--- src/rtl/seg7_mmss_scan.sv ---
// rtl/seg7_mmss_scan.sv - MM:SS BCD run/clear counter multiplexed onto a 4-digit 7-segment display
module seg7_mmss_scan #(
    parameter bit SEG_ACTIVE_LOW = 1'b1,
    parameter bit DIG_ACTIVE_LOW = 1'b1
) (
    input  logic        clk_in,
    input  logic        rst,
    input  logic        tick_1s,
    input  logic        tick_scan,
    input  logic        run,
    input  logic        clr,
    output logic [15:0] count_bcd,
    output logic        wrap,
    output logic [7:0]  seg,
    output logic [3:0]  dig_sel
);

    typedef enum logic [1:0] {
        SCAN_D0 = 2'd0,
        SCAN_D1 = 2'd1,
        SCAN_D2 = 2'd2,
        SCAN_D3 = 2'd3
    } scan_state_t;

    localparam logic [7:0] SEG_OFF = SEG_ACTIVE_LOW ? 8'hFF : 8'h00;
    localparam logic [3:0] DIG_OFF = DIG_ACTIVE_LOW ? 4'hF : 4'h0;

    logic        r_tick_1s_q;
    logic        r_tick_scan_q;
    logic [15:0] r_count;
    logic        r_wrap;
    scan_state_t r_scan;
    logic [7:0]  r_seg;
    logic [3:0]  r_dig;

    logic        w_s1_edge;
    logic        w_scan_edge;
    logic [15:0] w_count_inc;
    logic        w_rollover;
    scan_state_t w_scan_next;
    logic [3:0]  w_nibble;
    logic [6:0]  w_dec;
    logic        w_dp;
    logic [7:0]  w_seg_raw;
    logic [3:0]  w_dig_raw;

    // History regs reset high so a level already high at reset release is not an edge.
    assign w_s1_edge   = tick_1s & ~r_tick_1s_q;
    assign w_scan_edge = tick_scan & ~r_tick_scan_q;

    always_ff @(posedge clk_in or negedge rst) begin
        if (!rst) begin
            r_tick_1s_q   <= 1'b1;
            r_tick_scan_q <= 1'b1;
        end else begin
            r_tick_1s_q   <= tick_1s;
            r_tick_scan_q <= tick_scan;
        end
    end

    always_comb begin
        w_count_inc = r_count;
        w_rollover  = (r_count == 16'h5959);
        if (r_count[3:0] != 4'd9) begin
            w_count_inc[3:0] = r_count[3:0] + 4'd1;
        end else begin
            w_count_inc[3:0] = 4'd0;
            if (r_count[7:4] != 4'd5) begin
                w_count_inc[7:4] = r_count[7:4] + 4'd1;
            end else begin
                w_count_inc[7:4] = 4'd0;
                if (r_count[11:8] != 4'd9) begin
                    w_count_inc[11:8] = r_count[11:8] + 4'd1;
                end else begin
                    w_count_inc[11:8] = 4'd0;
                    if (r_count[15:12] != 4'd5) begin
                        w_count_inc[15:12] = r_count[15:12] + 4'd1;
                    end else begin
                        w_count_inc[15:12] = 4'd0;
                    end
                end
            end
        end
    end

    always_ff @(posedge clk_in or negedge rst) begin
        if (!rst) begin
            r_count <= 16'h0000;
            r_wrap  <= 1'b0;
        end else if (clr) begin
            r_count <= 16'h0000;
            r_wrap  <= 1'b0;
        end else if (w_s1_edge && run) begin
            r_count <= w_count_inc;
            r_wrap  <= w_rollover;
        end else begin
            r_wrap  <= 1'b0;
        end
    end

    always_comb begin
        w_scan_next = r_scan;
        if (w_scan_edge) begin
            case (r_scan)
                SCAN_D0: w_scan_next = SCAN_D1;
                SCAN_D1: w_scan_next = SCAN_D2;
                SCAN_D2: w_scan_next = SCAN_D3;
                default: w_scan_next = SCAN_D0;
            endcase
        end
    end

    always_ff @(posedge clk_in or negedge rst) begin
        if (!rst) begin
            r_scan <= SCAN_D0;
        end else begin
            r_scan <= w_scan_next;
        end
    end

    always_comb begin
        w_nibble = r_count[{r_scan, 2'b00} +: 4];
        w_dec    = 7'h00;
        case (w_nibble)
            4'd0:    w_dec = 7'h3F;
            4'd1:    w_dec = 7'h06;
            4'd2:    w_dec = 7'h5B;
            4'd3:    w_dec = 7'h4F;
            4'd4:    w_dec = 7'h66;
            4'd5:    w_dec = 7'h6D;
            4'd6:    w_dec = 7'h7D;
            4'd7:    w_dec = 7'h07;
            4'd8:    w_dec = 7'h7F;
            4'd9:    w_dec = 7'h6F;
            default: w_dec = 7'h00;
        endcase
        // Decimal point on min_lo blinks with the 1 s square wave as the colon.
        w_dp      = (r_scan == SCAN_D2) & tick_1s;
        w_seg_raw = {w_dp, w_dec};
        w_dig_raw = 4'b0001 << r_scan;
    end

    // Segment and digit registers load together so digits never ghost.
    always_ff @(posedge clk_in or negedge rst) begin
        if (!rst) begin
            r_seg <= SEG_OFF;
            r_dig <= DIG_OFF;
        end else begin
            r_seg <= SEG_ACTIVE_LOW ? ~w_seg_raw : w_seg_raw;
            r_dig <= DIG_ACTIVE_LOW ? ~w_dig_raw : w_dig_raw;
        end
    end

    assign count_bcd = r_count;
    assign wrap      = r_wrap;
    assign seg       = r_seg;
    assign dig_sel   = r_dig;

endmodule

--- config.mk ---
export PLATFORM = asap7
export DESIGN_NAME = seg7_mmss_scan
export DESIGN_NICKNAME = d
export VERILOG_FILES = /design/src/rtl/seg7_mmss_scan.sv
export SDC_FILE = /design/constraint.sdc
export NUM_CORES = 1
export LEC_CHECK = 0
export BUFFER_PORTS_ARGS = -buffer_cell BUFx2_ASAP7_75t_R
export CAP_MARGIN = 40
export CORE_ASPECT_RATIO = 0.75
export CORE_MARGIN = 2
export CORE_UTILIZATION = 40
export CORNER = BC
export DETAILED_ROUTE_END_ITERATION = 7
export PLACE_DENSITY = 0.7
export REMOVE_ABC_BUFFERS = 1
export SYNTH_ARGS = -nofsm -noshare
export SYNTH_HDL_FRONTEND = slang
export SYNTH_SLANG_ARGS = --single-unit
--- constraint.sdc ---
# times in ps, capacitances in fF
create_clock -name clk_in -period 450 [get_ports clk_in]
set_input_delay 45 -clock clk_in [delete_from_list [all_inputs] [get_ports clk_in]]
set_output_delay 45 -clock clk_in [all_outputs]
set_load 1 [all_outputs]
# == Yosys cells after proc, flatten, opt, wreduce, memory -nomap -nowiden ==
# Memory sizes are Yosys's and may differ from the RTL's.
# Index checks and enable logic that the tools add are counted.
# totals
regBits,33
rom_bits,112
in_bits,6
out_inout_bits,29
n_memories,1
# mem_list
name,words,word_bits,rd,rd_ports_with_merged_regs,write_ports,line,text
(name not given),16,7,1,0,0,124,case (w_nibble)
# op_classes
n_addsub,4
eq_ne,10
n_shift,2
muxes,12
bitwise_logic,7
reduce_logical,6
# ops
op,count
two-way mux 16 bit,2
two-way mux 4 bit,5
adder 4 x 1 -> 4 bit (second input constant),4
== test 16 x 15 -> 1 bit (second input constant),1
indexed part select 16 x 5 -> 4 bit,1
two-way mux 12 bit,1
two-way mux 8 bit,1
!= test 4 x 3 -> 1 bit (second input constant),2
!= test 4 bit (second input constant),2
inverter 8 bit,1
!= test 2 bit (second input constant),3
one-hot mux 2 bit (3 select lines),1
inverter 4 bit,1
AND reduction 4 bit,1
left shift 1 x 2 -> 4 bit (first input constant),1
AND 1 bit,3
AND reduction 3 bit,1
== test 2 x 1 -> 1 bit (second input constant),1
== test 2 bit (second input constant),1
zero test 2 bit,1
two-way mux 1 bit,2
inverter 1 bit,2
AND reduction 2 bit,1
nonzero test 2 bit,1
logical AND 1 bit,1

# == Logic depth before layout (Yosys ltp) ==
# Gate-level depths: netlist of the first run.
# logic_depth
word_depth,7
mapped_depth,6

# == Least setup slack after synthesis of the first run ==
# No wires, ideal clock.
# synth_path
path_kind,register to register
start,reg r_scan[1]
end,"reg r_seg[3], in the netlist seg[3]"
t_arrival_ps,185.0
setup_slack_ps,259.4
path_stages_with_launch,6
path_buffers,1
period_less_slack_ps,190.6
path_cell_list,DFFASRHQNx1 > BUFx2 > OA211x2 > OR4x2 > AO21x1 > OR3x2
# synth_via
elab_chain_cells,3
# synth_lines
item,line,text
from (decl),32,scan_state_t r_scan;
from (signal assigned),117,r_scan <= w_scan_next;
indexed part select 16 x 5 -> 4 bit,122,"w_nibble = r_count[{r_scan, 2'b00} +: 4];"
memory (16 x 7 bit),-,
inverter 8 bit,149,r_seg <= SEG_ACTIVE_LOW ? ~w_seg_raw : w_seg_raw;
to (signal assigned),149,
to (decl),33,logic [7:0] r_seg;
# Every way passes these cells.
# A chain may end at the register's enable or synchronous reset.

# == Worst setup path in the final report of the first run ==
# Same ends and word-level chain as after synthesis.

==> impl_results.md, run 1 <==
* Hold_sp: tick_scan
* Sequential power share at 36.9%
* CP max FO at 22
* Worst Hold Class: in -> reg
* Fin nets at 274
* Post-cts repair resize count at 0
* Netlist cell types at 34
* Drt via density at 6.49
* Post-synthesis sequential area ratio at 45.3%
* # IOs at 35
* Wl on M2 at 223 microns
* Cts hold-fix bufs at 0
* DP HPWL at 423 microns
* Yosys warns at 1
* Internal power at 238 uW
* Largest net degree at the start of global routing at 34
* Initial Util at 41.3%
* Clock Latency Late Sink at 37 ps
* Min setup slack post-route at 219 ps
* DIE AREA at 152 sq um
* Min cycle time layout at 231 ps
* CP required at 484 ps
* Crit path from: r_scan[1]$_DFFE_PN0P_
* Measured slew at the worst slew-check pin at 130 ps
* Post-Route WL at 545 microns
* Wire length per cell at 1.70 microns
* Post-synthesis register bit count at 33
* M3 WL post-DR at 245 microns
* Clock root buffer: BUFx2
* Setup TNS at 0 ps
* First-pass GRT wire length at 882 microns
* # setup viols final at 0
* Placeable Area at 66.7 sq um
* CTS tree: built
* Status: complete, no violations
* Clk slew on worst S/H paths at 20 ps
* Pwr Density at 11300 nW/um^2
* Max incr delay on CP at 95 ps
* Die span in y at 11.2 microns
* Post-CTS setup buffers at 0
* # diodes at 0
* Die W at 13.6 microns
* DRC Markers at 0
* Pre-CTS WS at 223 ps
* CTS Buf Count at 5
* Via count at 2078
* Slew margin rel. at 59.4%
* FF/Latch Area at 12.5 sq um
* Switching share of power at 36.4%
* Layout cell share with drive strength beyond 1 at 30.2%
* Crit path cell chain: OA211x2 -> OR4x2 -> AO21x1 -> OR3x2
* Fill cells at 358
* Final worst-path cycle share at 51.4%
* Gpl congestion at 0.564
* Routed length on M4 at 57 microns
* Gr ovfl total at 0
* Clock Sink Count at 33
* Port bufs at 34
* Post-DRT Antenna Nets at 0
* H-tree level count at 2
* 1st-pass router iterations at 2
* CP delay by family, top: flip-flops
* Type of element capturing the critical path: flip-flop
* Max Freq at 4320 MHz
* Peak supply drop at 3.40 mV
* Multi-input logic area at 13.1 sq um
* Worst Skew at 2.85 ps
* Worst-case clock buffer depth at 2
* Synth-to-Final Area Change at 20.1%
* Final Hold Viols at 0
* Slowest-stage cell, CP: DFFASRHQNx1
* P_leak at 16.1 nW
* RSZ-0062 raised after global routing: no
* FP Rows at 26
* Area of the mapped netlist at 27.6 sq um
* Max-slew violation count at 0
* Maxcap violations at 0
* Post-synth top flop: DFFASRHQNx1
* Mapped Cells at 200
* CP arrival at 265 ps
* Sw Pwr at 136 uW
* Vias in the first global route at 1736
* WS Path Type: reg -> reg
* 1st-iter DRT viols at 114
* Startpoint types: flip-flop
* Buf/Inv on CP at 0
* Reg2reg start: r_scan[1]$_DFFE_PN0P_
* Total GRT Usage at 4.48%
* Async set-reset flop share out of synthesis at 100%
* Clock share of power at 16.8%
* Syn_area_per_cell at 0.138 sq um
* Gate power share at 46.3%
==> worst register-to-register path, stage delays in order (launching register included) <==
cell         delay [ps]
DFFASRHQNx1          95
OA211x2              52
OR4x2                39
AO21x1               20
OR3x2                23
==> cell usage after synthesis (all sizes together) (2+ instances only) <==
| library cell | n | area, sq um |
|---|---|---|
| AND4 | 5 | 0.510 |
| XNOR2 | 3 | 0.481 |
| OR4 | 8 | 0.831 |
| AO32 | 2 | 0.233 |
| OR3 | 11 | 0.977 |
| INV | 34 | 1.52 |
| AND3 | 7 | 0.612 |
| DFFASRHQN | 33 | 12.5 |
| AO21 | 17 | 1.49 |
| NOR2 | 10 | 0.875 |
| NAND2 | 13 | 1.14 |
| OA21 | 4 | 0.408 |
| OAI21 | 3 | 0.350 |
| AND2 | 9 | 0.787 |
| NAND3 | 2 | 0.321 |
| BUF | 5 | 0.452 |
| AO22 | 2 | 0.262 |
| OR2 | 8 | 0.700 |
| AOI21 | 6 | 0.700 |
| OA211 | 9 | 1.05 |
==> logic make-up after synthesis <==
group	count (synthesis)	synth area share, %
flops	33	45.3
xor+xnor	3	1.74
other cells	1	0.159
compound gates	49	20.1
buf+inv	39	7.14
simple gates	75	25.5
==> state kept, by name (all words and copies together) (netlist names) <==
name	cells
count_bcd	16
dig_sel	4
r_scan	2
r_tick_1s_q	1
r_tick_scan_q	1
seg	8
wrap	1
==> layout make-up <==
class / instances / area share [%]
multi-input combinational: 127 / 39.4
inverter: 34 / 4.58
clock buffer: 7 / 1.85
timing repair buffer: 34 / 7.48
sequential: 33 / 37.7
tap: 52 / 4.58
tie: 33 / 4.36
==> final timing paths <==
path	endpoint	slack, ps	cells after the start
worst min register to register	count_bcd[14]$_DFFE_PN0P_	46	1
min in group asynchronous	count_bcd[11]$_DFFE_PN0P_	27	1
worst max-delay path	seg[3]$_DFF_PN1_	219	4
max in group asynchronous	r_tick_1s_q$_DFF_PN1_	371	1
worst min-delay path	r_tick_scan_q$_DFF_PN1_	8	1
worst max register to register	seg[3]$_DFF_PN1_	219	4
==> cell usage in the layout (no fill, tap or decap), drive strengths merged, types with 2 or more instances in the layout <==
cell and n:
BUF 41, INV 34, DFFASRHQN 33, TIEHI 33, AO21 17, NAND2 13
OR3 11, NOR2 10, OA211 9, AND2 9, OR2 8, OR4 8
AND3 7, AOI21 6, AND4 5, OA21 4, OAI21 3, XNOR2 3
AO22 2, NAND3 2, AO32 2
==> per-stage QoR <==
step / cells / hold WS, ps / cell area, sq um / power (mW) / utilization [%]
after CTS: 320 / 6.02 / 33.1 / 0.377 / 49.7
final: 320 / 7.59 / 33.1 / 0.373 / 49.7
after floorplan: 227 / 19.2 / 28.5 / 0.276 / -
after global placement: 313 / 45.1 / 32.5 / 0.313 / 48.8
after global routing: 320 / 3.35 / 33.1 / 0.390 / 49.7
after detailed placement: 313 / 46.2 / 32.5 / 0.315 / 48.8
==> power groups by stage <==
stage / sequential [mW] / combinational [mW] / clock [mW]
final: 0.138 / 0.173 / 0.0626
after global routing: 0.139 / 0.182 / 0.0683
after CTS: 0.138 / 0.175 / 0.0641
after detailed placement: 0.141 / 0.174 / 0
after global placement: 0.140 / 0.172 / 0
after floorplan: 0.139 / 0.137 / 0
==> per-layer routing <==
metal  vias up  part of all wire [%]  global-route usage, %
M7           -                     0                      0
M6           0                     0                      0
M5           0                   3.5                   1.36
M4          23                    10                   2.32
M3         126                    45                   7.75
M2        1145                    41                   10.6
M1         784                     -                      -
(Power assumes the default switching activity.)
==> run 2, diff against run 1 <==
==> constraint.sdc (replaced) <==
# times in ps, capacitances in fF
create_clock -name clk_in -period 240 [get_ports clk_in]
set_input_delay 24 -clock clk_in [delete_from_list [all_inputs] [get_ports clk_in]]
set_output_delay 24 -clock clk_in [all_outputs]
set_load 1 [all_outputs]
==> run 2 against run 1 <==
  * Via count down 1.0%
  * Combinational power up 100%
  * Utilization up 0.66 points
  * Maximum frequency up 15%
  * First-iteration DRC count down 20%
  * Clock power up 76%
  * Register-to-register slack worse by 180 ps
  * Sequential power up 70%
  * Total power up 86%
  * Die area unchanged
==> impl_results.md, run 2 (synthesized netlist as in run 1, its figures left out) <==
* Status: complete, no violations
* FP Rows at 26
* First-pass GRT wire length at 886 microns
* Clk slew on worst S/H paths at 21 ps
* 1st-iter DRT viols at 91
* # diodes at 0
* Port bufs at 34
* DP HPWL at 422 microns
* # IOs at 35
* Min cycle time layout at 202 ps
* Internal power at 437 uW
* Die span in y at 11.2 microns
* H-tree level count at 2
* 1st-pass router iterations at 4
* DRC Markers at 0
* Fill cells at 360
* Clock Latency Late Sink at 37 ps
* Maxcap violations at 0
* Placeable Area at 66.7 sq um
* Multi-input logic area at 13.1 sq um
* Final worst-path cycle share at 84.1%
* Sw Pwr at 256 uW
* FF/Latch Area at 12.5 sq um
* Layout cell share with drive strength beyond 1 at 32.0%
* DIE AREA at 152 sq um
* Startpoint types: flip-flop
* Clock share of power at 15.9%
* Slew margin rel. at 60.2%
* WS Path Type: reg -> reg
* Overall power at 693 uW
* P_leak at 16.4 nW
* Switching share of power at 37.0%
* Post-CTS setup buffers at 0
* Vias in the first global route at 1855
* Post-DRT Antenna Nets at 0
* Gr ovfl total at 0
* Wire length per cell at 1.65 microns
* CP max FO at 9
* Gpl congestion at 0.558
* CTS tree: built
* Via count at 2057
* Worst Hold Class: in -> reg
* Worst-case clock buffer depth at 2
* Total GRT Usage at 4.45%
* Max Freq at 4960 MHz
* Type of element capturing the critical path: flip-flop
* Fin nets at 280
* Worst Skew at 2.43 ps
* Initial Util at 41.3%
* Most common cell after layout, fill and taps aside: BUFx2
* Setup TNS at 0 ps
* CP arrival at 236 ps
* Max reg flops at 16
* Clock root buffer: BUFx2
* Max-slew violation count at 0
* Clock Sink Count at 33
* Largest net degree at the start of global routing at 34
* RSZ-0062 raised after global routing: no
* Final Hold Viols at 0
* Peak supply drop at 5.46 mV
* Most frequent cells in the layout: 46 x BUFx2, 33 x DFFASRHQNx1, 33 x TIEHIx1
* CP required at 274 ps
* Gate power share at 50.2%
* Cts hold-fix bufs at 4
* Pwr Density at 20600 nW/um^2
* Post-Route WL at 541 microns
* Measured slew at the worst slew-check pin at 127 ps
* # setup viols final at 0
* Drt via density at 6.29
* CTS Buf Count at 5
* Synth-to-Final Area Change at 21.7%
* Post-cts repair resize count at 0
* Die W at 13.6 microns
* Sequential power share at 33.9%
## run 2: changes by cell type in the layout (fill, tap and decap cells not counted)
cell,previous run,this run
BUFx8,1,0
BUFx2,40,46
BUFx3,0,2
## run 2: final timing paths
check                                               start                        end  slack [ps]  depth (start not counted)
worst max-delay path                r_scan[0]$_DFFE_PN0P_           seg[3]$_DFF_PN1_          38                          5
worst min-delay path                                  clr   count_bcd[7]$_DFFE_PN0P_           4                          2
worst max register to register      r_scan[0]$_DFFE_PN0P_           seg[3]$_DFF_PN1_          38                          5
worst min register to register  count_bcd[14]$_DFFE_PN0P_  count_bcd[14]$_DFFE_PN0P_          45                          1
max in group asynchronous                             rst      r_tick_1s_q$_DFF_PN1_         179                          1
min in group asynchronous                             rst  count_bcd[11]$_DFFE_PN0P_           9                          1
## run 2: area by class of cell
class | count | share of cell area (%)
tap | 52 | 4.52
tie | 33 | 4.30
clock buffer | 8 | 1.74
timing repair buffer | 40 | 8.77
inverter | 34 | 4.52
sequential | 33 | 37.3
multi-input combinational | 127 | 38.9
## run 2: through the flow
stage	cells	instance area, sq um	utilization [%]	hold WS, ps	worst slack (ps)
finish	327	33.6	50.3	4.32	38.3
global route	327	33.6	50.3	2.10	33.2
CTS	327	33.6	50.3	2.50	37.6
detailed placement	315	32.7	49.0	28.5	41.0
global placement	315	32.7	49.0	28.4	45.2
floorplan	227	28.5	-	-1.79	23.4
## run 2: worst max-delay path: stages, from the launching register on
cell and delay [ps]:
DFFASRHQNx1 59, INVx2 21, OA211x2 38, OR4x2 38, AO21x1 19, OR3x2 22
## run 2: metal layers
layer  vias to the layer above  wire length (microns)  track usage, %
M7                           -                      0               0
M6                           0                      0               0
M5                           0                     14           0.978
M4                          24                     53            2.21
M3                         114                    248            8.35
M2                        1122                    224            10.2
M1                         797                      -               -
## run 2: power by group through the flow
stage / combinational, mW / clock (mW) / sequential [mW]
after floorplan: 0.258 / 0 / 0.260
after global placement: 0.348 / 0 / 0.240
after detailed placement: 0.350 / 0 / 0.241
after CTS: 0.352 / 0.113 / 0.236
after global routing: 0.368 / 0.120 / 0.237
final: 0.348 / 0.110 / 0.235
==> run 3, diff against run 2 <==
--- a/config.mk
+++ b/config.mk
@@ -12,7 +12,7 @@
 export CORE_UTILIZATION = 40
 export CORNER = BC
 export DETAILED_ROUTE_END_ITERATION = 7
-export PLACE_DENSITY = 0.7
+export PLACE_DENSITY = 0.73
 export REMOVE_ABC_BUFFERS = 1
 export SYNTH_ARGS = -nofsm -noshare
 export SYNTH_HDL_FRONTEND = slang
==> constraint.sdc (replaced) <==
# times in ps, capacitances in fF
create_clock -name clk_in -period 184 [get_ports clk_in]
set_input_delay 18.4 -clock clk_in [delete_from_list [all_inputs] [get_ports clk_in]]
set_output_delay 18.4 -clock clk_in [all_outputs]
set_load 1 [all_outputs]
==> run 3 against run 2 <==
  * The flow now finishes with violations (negative setup slack)
  * Clock-buffer cell count stayed put
  * Utilization is 4.4 points higher
  * Wire length is 7.0% higher
  * Maximum frequency is 9.3% higher
  * Global-route usage is 0.31 points higher
  * Cell count is 10% higher
  * Register-to-register slack worse by 39 ps
  * Non-clock buffer count is 33 higher
  * Critical path type unchanged
  * Highest routed layer unchanged
==> impl_results.md, run 3 (synthesized netlist as in run 1, its figures left out) <==
* CP arrival at 218 ps
* Port bufs at 34
* Placed cell areas at 35.4 sq um
* # IOs at 35
* Peak supply drop at 9.51 mV
* CP required at 217 ps
* Clock Sink Count at 33
* DIE AREA at 152 sq um
* Drt via density at 6.16
* 1st-pass router iterations at 3
* Total GRT Usage at 4.76%
* Startpoint types: flip-flop
* Final worst-path cycle share at 100%
* Fill cells at 381
* Worst Skew at 3.07 ps
* DP HPWL at 463 microns
* Post-Route WL at 579 microns
* Worst-case clock buffer depth at 2
* M3 WL post-DR at 267 microns
* Measured slew at the worst slew-check pin at 130 ps
* Worst Hold Class: in -> async
* Clock share of power at 14.9%
* CP max FO at 8
* CTS tree: built
* Gr ovfl total at 0
* H-tree level count at 2
* Worst r2r path cells at 6
* Placeable Area at 66.7 sq um
* Clk slew on worst S/H paths at 22 ps
* Min cycle time layout at 185 ps
* Max-slew violation count at 0
* Clock root buffer: BUFx2
* RSZ-0062 raised after global routing: yes
* CP delay by family, top: simple AND/OR/NAND/NOR gates
* Max Freq at 5420 MHz
* Gpl congestion at 0.551
* Routed length on M4 at 69 microns
* Internal power at 621 uW
* Most common cell after layout, fill and taps aside: BUFx2
* Wire length per cell at 1.61 microns
* Gate power share at 53.4%
* Post-DRT Antenna Nets at 0
* # setup viols final at 1
* FP Rows at 26
* Largest net degree at the start of global routing at 34
* Vias in the first global route at 2037
* Pwr Density at 26500 nW/um^2
* DRC Markers at 0
* Finished Cell Area at 36.5 sq um
* Most frequent cells in the layout: 47 x BUFx2, 33 x BUFx3, 33 x DFFASRHQNx1, 33 x TIEHIx1, 32 x INVx1
* FF-to-FF End: seg[3]$_DFF_PN1_
* Clock Latency Late Sink at 37 ps
* Flop2flop setup slack at -0.6 ps
* Status: complete, but fails checks
* First-pass GRT wire length at 948 microns
* 1st-iter DRT viols at 51
* Final Hold Viols at 0
* Sw Pwr at 346 uW
* Violated checks: negative setup slack
* Wl on M2 at 231 microns
* Type of element capturing the critical path: flip-flop
* Overall power at 967 uW
* Synth-to-Final Area Change at 32.3%
* Crit path cell chain: BUFx6f -> NAND2x1 -> OA211x2 -> OR4x2 -> AO21x1 -> OR3x2
* Sequential power share at 31.7%
* Slew margin rel. at 59.4%
* Slowest-stage cell, CP: DFFASRHQNx1
* Die W at 13.6 microns
* Initial Util at 41.3%
* Via count at 2216
* P_leak at 19.7 nW
* Buf/Inv on CP at 1
* Maxcap violations at 0
* Max reg flops at 16
* Min setup slack post-route at -0.563 ps
* Switching share of power at 35.8%
* Die span in y at 11.2 microns
* Layout cell share with drive strength beyond 1 at 39.3%
* CTS Buf Count at 5
* # diodes at 0
* Hold slack final at 2.91 ps
* Max incr delay on CP at 51 ps
* WS Path Type: reg -> reg
* Fin nets at 313
* Reg2reg start: r_scan[1]$_DFFE_PN0P_
-- run 3: cell type report --
type	instances	area [sq um]	share of cell area, %
clock buffer	8	0.583	1.60
tap	52	1.52	4.15
sequential	33	12.5	34.3
timing repair buffer	73	5.88	16.1
inverter	34	1.52	4.15
tie	33	1.44	3.95
multi-input combinational	127	13.1	35.8
-- run 3: power groups by stage --
stage               clock, mW  sequential, mW  combinational, mW
global placement            0           0.312              0.503
floorplan                   0           0.339              0.336
global route            0.156           0.309              0.543
CTS                     0.147           0.306              0.516
finish                  0.144           0.307              0.517
detailed placement          0           0.313              0.508
-- run 3: worst max path at each step --
stage | from | to | cells past startpoint
after global routing | count_bcd[1]$_DFFE_PN0P_ | count_bcd[12]$_DFFE_PN0P_ | 5
after global placement | r_scan[1]$_DFFE_PN0P_ | seg[3]$_DFF_PN1_ | 6
after floorplan | r_scan[1]$_DFFE_PN0P_ | seg[3]$_DFF_PN1_ | 4
final | r_scan[1]$_DFFE_PN0P_ | seg[3]$_DFF_PN1_ | 6
after CTS | r_scan[1]$_DFFE_PN0P_ | seg[3]$_DFF_PN1_ | 6
after detailed placement | r_scan[1]$_DFFE_PN0P_ | seg[3]$_DFF_PN1_ | 6
-- run 3: per-stage QoR --
stage                     setup TNS [ps]  setup slack, ps  util, %  cells
after global routing               -10.5            -3.87     54.7    360
final                             -0.563           -0.563     54.7    360
after detailed placement               0             3.08     53.0    345
after floorplan                     -127            -32.6        -    227
after global placement                 0             3.97     53.0    345
after CTS                              0            0.215     54.6    359
-- run 3: worst register-to-register path: stages, from the launching register on --
cell         delay, ps
DFFASRHQNx1         51
BUFx6f              19
NAND2x1              6
OA211x2             27
OR4x2               37
AO21x1              19
OR3x2               23
-- run 3: layer usage --
metal / global-route usage, % / share of wire (%)
M7: 0 / 0
M6: 0 / 0
M5: 1.09 / 1.9
M4: 2.34 / 12
M3: 8.83 / 46
M2: 11.0 / 40
-- run 3: timing repair --
item / in CTS / in global routing
endpoints found under the hold margin: 4 / 0
resized for setup: 0 / 1
setup buffers: 1 / 0
hold buffers: 5 / 0
gates cloned: 0 / 1
pin swaps: 0 / 1
setup endpoints to repair: 1 / 4
